File: src/rtl/cordic_ci_pkg.sv
// Shared types and constants for the CORDIC cosine custom-instruction controller.
package cordic_ci_pkg;

  typedef enum logic [1:0] {
    ST_IDLE    = 2'd0,
    ST_SETTLE  = 2'd1,
    ST_CAPTURE = 2'd2,
    ST_DONE    = 2'd3
  } ci_state_t;

  localparam int          DEFAULT_SETTLE_CYCLES = 4;
  localparam logic [31:0] FP_ONE                = 32'h3F800000;

endpackage

File: src/rtl/settle_timer.sv
// Loadable down-counter that stops at zero; zero flags the end of the settle window.
module settle_timer #(
  parameter int CNT_W = 3
) (
  input  logic             clk,
  input  logic             reset_n,
  input  logic             load,
  input  logic [CNT_W-1:0] load_value,
  input  logic             en,
  output logic             zero
);

  logic [CNT_W-1:0] cnt_q, cnt_d;

  always_comb begin
    cnt_d = cnt_q;
    if (load) begin
      cnt_d = load_value;
    end else if (en && (cnt_q != '0)) begin
      cnt_d = cnt_q - CNT_W'(1);
    end
  end

  always_ff @(posedge clk or negedge reset_n) begin
    if (!reset_n) begin
      cnt_q <= '0;
    end else begin
      cnt_q <= cnt_d;
    end
  end

  assign zero = (cnt_q == '0);

endmodule

File: src/rtl/cordic_ci_controller.sv
// Holds the angle on cos_angle for SETTLE_CYCLES, then samples cos_result and pulses done.
// Optional repeat-angle short-cut enabled by defining CORDIC_RESULT_CACHE_EN.
module cordic_ci_controller
  import cordic_ci_pkg::*;
#(
  parameter int SETTLE_CYCLES = DEFAULT_SETTLE_CYCLES,
  parameter int CNT_W         = $clog2(SETTLE_CYCLES + 1)
) (
  input  logic        clk,
  input  logic        reset_n,
  input  logic        clk_en,
  input  logic        start,
  input  logic [31:0] dataa,
  output logic [31:0] result,
  output logic        done,
  output logic        busy,
  output logic [31:0] cos_angle,
  input  logic [31:0] cos_result
);

  ci_state_t   state_q, state_d;
  logic [31:0] angle_q, angle_d;
  logic [31:0] result_q, result_d;
  logic        done_q, done_d;
  logic        tmr_load, tmr_en, tmr_zero;

`ifdef CORDIC_RESULT_CACHE_EN
  logic [31:0] last_angle_q, last_angle_d;
  logic        cache_valid_q, cache_valid_d;
  logic        hit_q, hit_d;
`endif

  settle_timer #(.CNT_W(CNT_W)) u_settle_timer (
    .clk        (clk),
    .reset_n    (reset_n),
    .load       (tmr_load),
    .load_value (CNT_W'(SETTLE_CYCLES - 1)),
    .en         (tmr_en),
    .zero       (tmr_zero)
  );

  always_comb begin
    state_d  = state_q;
    angle_d  = angle_q;
    result_d = result_q;
    done_d   = done_q;
    tmr_load = 1'b0;
    tmr_en   = 1'b0;
`ifdef CORDIC_RESULT_CACHE_EN
    last_angle_d  = last_angle_q;
    cache_valid_d = cache_valid_q;
    hit_d         = hit_q;
`endif
    // With clk_en low everything holds, including an asserted done.
    if (clk_en) begin
      done_d = 1'b0;
      case (state_q)
        ST_IDLE, ST_DONE: begin
          if (start) begin
            angle_d  = dataa;
            tmr_load = 1'b1;
            state_d  = ST_SETTLE;
`ifdef CORDIC_RESULT_CACHE_EN
            hit_d = cache_valid_q && (dataa == last_angle_q);
            if (cache_valid_q && (dataa == last_angle_q)) begin
              state_d = ST_CAPTURE;
            end
`endif
          end else begin
            state_d = ST_IDLE;
          end
        end
        ST_SETTLE: begin
          tmr_en = 1'b1;
          if (tmr_zero) begin
            state_d = ST_CAPTURE;
          end
        end
        ST_CAPTURE: begin
          result_d = cos_result;
          done_d   = 1'b1;
          state_d  = ST_DONE;
`ifdef CORDIC_RESULT_CACHE_EN
          if (hit_q) begin
            result_d = result_q;
          end
          last_angle_d  = angle_q;
          cache_valid_d = 1'b1;
`endif
        end
        default: state_d = ST_IDLE;
      endcase
    end
  end

  always_ff @(posedge clk or negedge reset_n) begin
    if (!reset_n) begin
      state_q  <= ST_IDLE;
      angle_q  <= '0;
      result_q <= '0;
      done_q   <= 1'b0;
    end else begin
      state_q  <= state_d;
      angle_q  <= angle_d;
      result_q <= result_d;
      done_q   <= done_d;
    end
  end

`ifdef CORDIC_RESULT_CACHE_EN
  always_ff @(posedge clk or negedge reset_n) begin
    if (!reset_n) begin
      last_angle_q  <= '0;
      cache_valid_q <= 1'b0;
      hit_q         <= 1'b0;
    end else begin
      last_angle_q  <= last_angle_d;
      cache_valid_q <= cache_valid_d;
      hit_q         <= hit_d;
    end
  end
`endif

  assign cos_angle = angle_q;
  assign result    = result_q;
  assign done      = done_q;
  assign busy      = (state_q == ST_SETTLE) || (state_q == ST_CAPTURE);

endmodule
File: config.mk
export PLATFORM = ihp-sg13g2
export DESIGN_NAME = cordic_ci_controller
export DESIGN_NICKNAME = d
export VERILOG_FILES = /design/src/rtl/cordic_ci_pkg.sv /design/src/rtl/settle_timer.sv /design/src/rtl/cordic_ci_controller.sv
export SDC_FILE = /design/constraint.sdc
export NUM_CORES = 1
export LEC_CHECK = 0
export BUFFER_PORTS_ARGS = -buffer_cell sg13g2_buf_2
export CORE_UTILIZATION = 38
export DETAILED_ROUTE_END_ITERATION = 7
export PLACE_DENSITY = 0.67
export SYNTH_ARGS = -nofsm -noshare
export SYNTH_HDL_FRONTEND = slang
export SYNTH_HIERARCHICAL = 1
export SYNTH_SLANG_ARGS = --single-unit
File: constraint.sdc
create_clock -name clk -period 1.3 [get_ports clk]
set_input_delay 0.13 -clock clk [delete_from_list [all_inputs] [get_ports clk]]
set_output_delay 0.13 -clock clk [all_outputs]
set_load 0.02 [all_outputs]
==> results.yml <==
critical_path:
  worstSetupEndpointType: "flip-flop"
  crit_path_start_kind: "flip-flop"
  reg2regPathDepth: 5
  arrival_ns: 1.29
  cp_max_fo: 8
  crit_chain: "xor2_1 -> nor2_2 -> buf_4 -> buf_2 -> mux2_2"
  required_ns: 1.52
  critical_path_class: "reg -> reg"
  path_delay_family: "buffers and inverters"
  timing.rr.end: "cos_angle[17]"
  reg2reg_setup_slack_ns: 0.22
  cp_slowest_stage_delay_ns: 0.25
  r2r-start: "state_q[1]"
  path_buf_inv: 2
  slowest_stage: "dfrbpq_1"
place:
  gp_congestion: 0.517
  preCtsSetupSlack_ns: 0.214
  dp_hpwl_mm: 8.21
  port_buffers: 133
  placed_area_um2: 6310
routing:
  wl_per_cell_um: 27.0
  num_vias: 2087
  first_pass_iters: 4
  drcViolationCount: 0
  via_per_inst: 5.00
  first_iter_violations: 105
  wl_mm: 11.3
  ant_nets: 0
floorplan:
  io_pins: 134
  start_util_pct: 40.0
  die_w_um: 150
  taps: 0
  placementRows: 29
  die_area_um2: 22400
  core_area_um2: 12500
  die_h_um: 150
pwr:
  p_leak_nw: 369
  vdd_ir_drop_max_mv: 11.6
  powerDensity_nw_per_um2: 1130
synthesis:
  yosysMostFrequentCell: "dfrbpq_1"
  synth_top_cell_by_area: "dfrbpq_1"
  yosys_warnings: 4
  syn-instance-count: 173
  synth.top_cell.area_share_pct: 68.5
  ys_top_cells_by_count: "dfrbpq_1, mux2_1"
  synth_sequential_area_ratio_pct: 68.5
  synth.avg_cell_area_um2: 28.9
  synth_area_leaders: "dfrbpq_1, mux2_1, buf_8"
  synth_ff_type: "dfrbpq_1"
  ys_ff_latch: 70
  synth_cell_type_count: 20
  syn_area_um2: 5000
cts:
  root_buffer: "buf_4"
  post-cts-setup-buffers: 0
  numCtsBuffers: 17
  clock_sinks: 70
  clk_latency_ns: 0.33
  htreeDepth: 4
  clkTransAtPathRegs_ns: 0.03
  cts_tree: "done"
  clock_path_buffers: 2
timing:
  timing.fmax_mhz: 927
  drv_fanout: 1
  hold_viol_final: 0
  skew_ns: 0.00295
  finalCritPeriodShare_pct: 83.0
  rsz0062_at_grt: "false"
  max_slew_margin_pct: 91.2
  setup_tns_ns: 0
  fin_ws_ns: 0.222
  drv_slew: 0
  tightest_slew_ns: 0.221
  hold_ws_ns: 0.0346
  setup_violations: 0
  finalCriticalPeriod_ns: 1.08
global_route:
  antenna_found_initial: 0
  grt_max_degree: 17
  grt_pass1_vias: 2389
  grt_use_total_pct: 7.10
  globalRouteOverflowTotal: 0
  grt_pass1_wl_mm: 17.0
finish:
  drive_above_1_share_pct: 39.3
  final_area_um2: 7820
  antenna_cells: 0
  area_growth_pct: 56.3
  layout.nets: 477
  post-route-util_pct: 62.4
min_path:
  hp-class: "in -> async"
outcome:
  violations: "max-fanout violations"
  outcome: "finished with violations"
flow_run:
  cap_violations: 0
## cell usage in the layout (no fill, tap or decap), drive strengths merged
cell type | netlist | layout
a21o | 1 | 1
a21oi | 4 | 4
a22oi | 1 | 1
buf | 7 | 175
dfrbpq | 70 | 70
dlygate4sd3 | 0 | 65
inv | 4 | 14
mux2 | 66 | 66
nand2 | 3 | 3
nand2b | 3 | 3
nand3 | 1 | 1
nor2 | 3 | 3
nor2b | 2 | 2
nor3 | 1 | 1
o21ai | 4 | 4
tiehi | 1 | 2
tielo | 1 | 1
xor2 | 1 | 1
## cells by family (layout without fill, tap and decap cells)
| logic type | count (synthesis) | in the layout | share of synthesized area, % |
|---|---|---|---|
| buf+inv | 11 | 254 | 2.57 |
| compound gates | 10 | 10 | 1.92 |
| other cells | 2 | 3 | 0.290 |
| xor+xnor | 1 | 1 | 0.290 |
| simple gates | 13 | 13 | 2.36 |
| flops | 70 | 70 | 68.5 |
| mux | 66 | 66 | 24.0 |
## what timing repair did
action,4_1_cts,5_1_grt
gates resized for setup,0,0
hold buffers,64,1
hold endpoints to repair,65,1
## stage by stage
stage / power [mW] / instances
finish: 8.82 / 417
global route: 9.25 / 417
CTS: 8.89 / 416
detailed placement: 7.21 / 325
global placement: 7.17 / 325
floorplan: 6.14 / 174
## registers in the layout, summed over array words and instances, names as in the netlist
name                  flops
cos_angle                32
done                      1
result                   32
state_q                   2
u_settle_timer/cnt_q      3
## worst max-delay path by stage
stage | start | depth (start not counted) | to | slack (ns)
after floorplan | state_q[1] | 6 | u_settle_timer/cnt_q[2] | 0.21
after global placement | state_q[1] | 5 | cos_angle[17] | 0.27
after detailed placement | state_q[1] | 5 | cos_angle[17] | 0.21
after CTS | state_q[1] | 5 | cos_angle[17] | 0.22
after global routing | state_q[1] | 5 | cos_angle[17] | 0.12
final | state_q[1] | 5 | cos_angle[17] | 0.22
## per-layer routing
layer | track usage [%] | vias up | wire, um
Metal5 | 0 | - | 0
Metal4 | 0 | 0 | 56
Metal3 | 10.3 | 15 | 4520
Metal2 | 19.1 | 935 | 6700
Metal1 | - | 1137 | -
## area by class of cell
| cell class | count | area (um^2) |
|---|---|---|
| fill | 588 | 4700 |
| sequential | 70 | 3430 |
| timing repair buffer | 223 | 2470 |
| multi-input combinational | 90 | 1430 |
| clock buffer | 17 | 392 |
| clock inverter | 10 | 54.4 |
| inverter | 4 | 21.8 |
| tie | 3 | 21.8 |
## worst register-to-register path, stage delays in order (launching register included)
cell,delay (ns)
dfrbpq_1,0.25
xor2_1,0.12
nor2_2,0.11
buf_4,0.13
buf_2,0.15
mux2_2,0.21
## report_power, final
part | total (mW) | internal (mW) | switching, mW
sequential | 4.70 | 4.35 | 0.348
clock | 1.54 | 0.949 | 0.588
combinational | 2.58 | 1.36 | 1.22
Note: power is estimated with default switching activity, not from simulation.
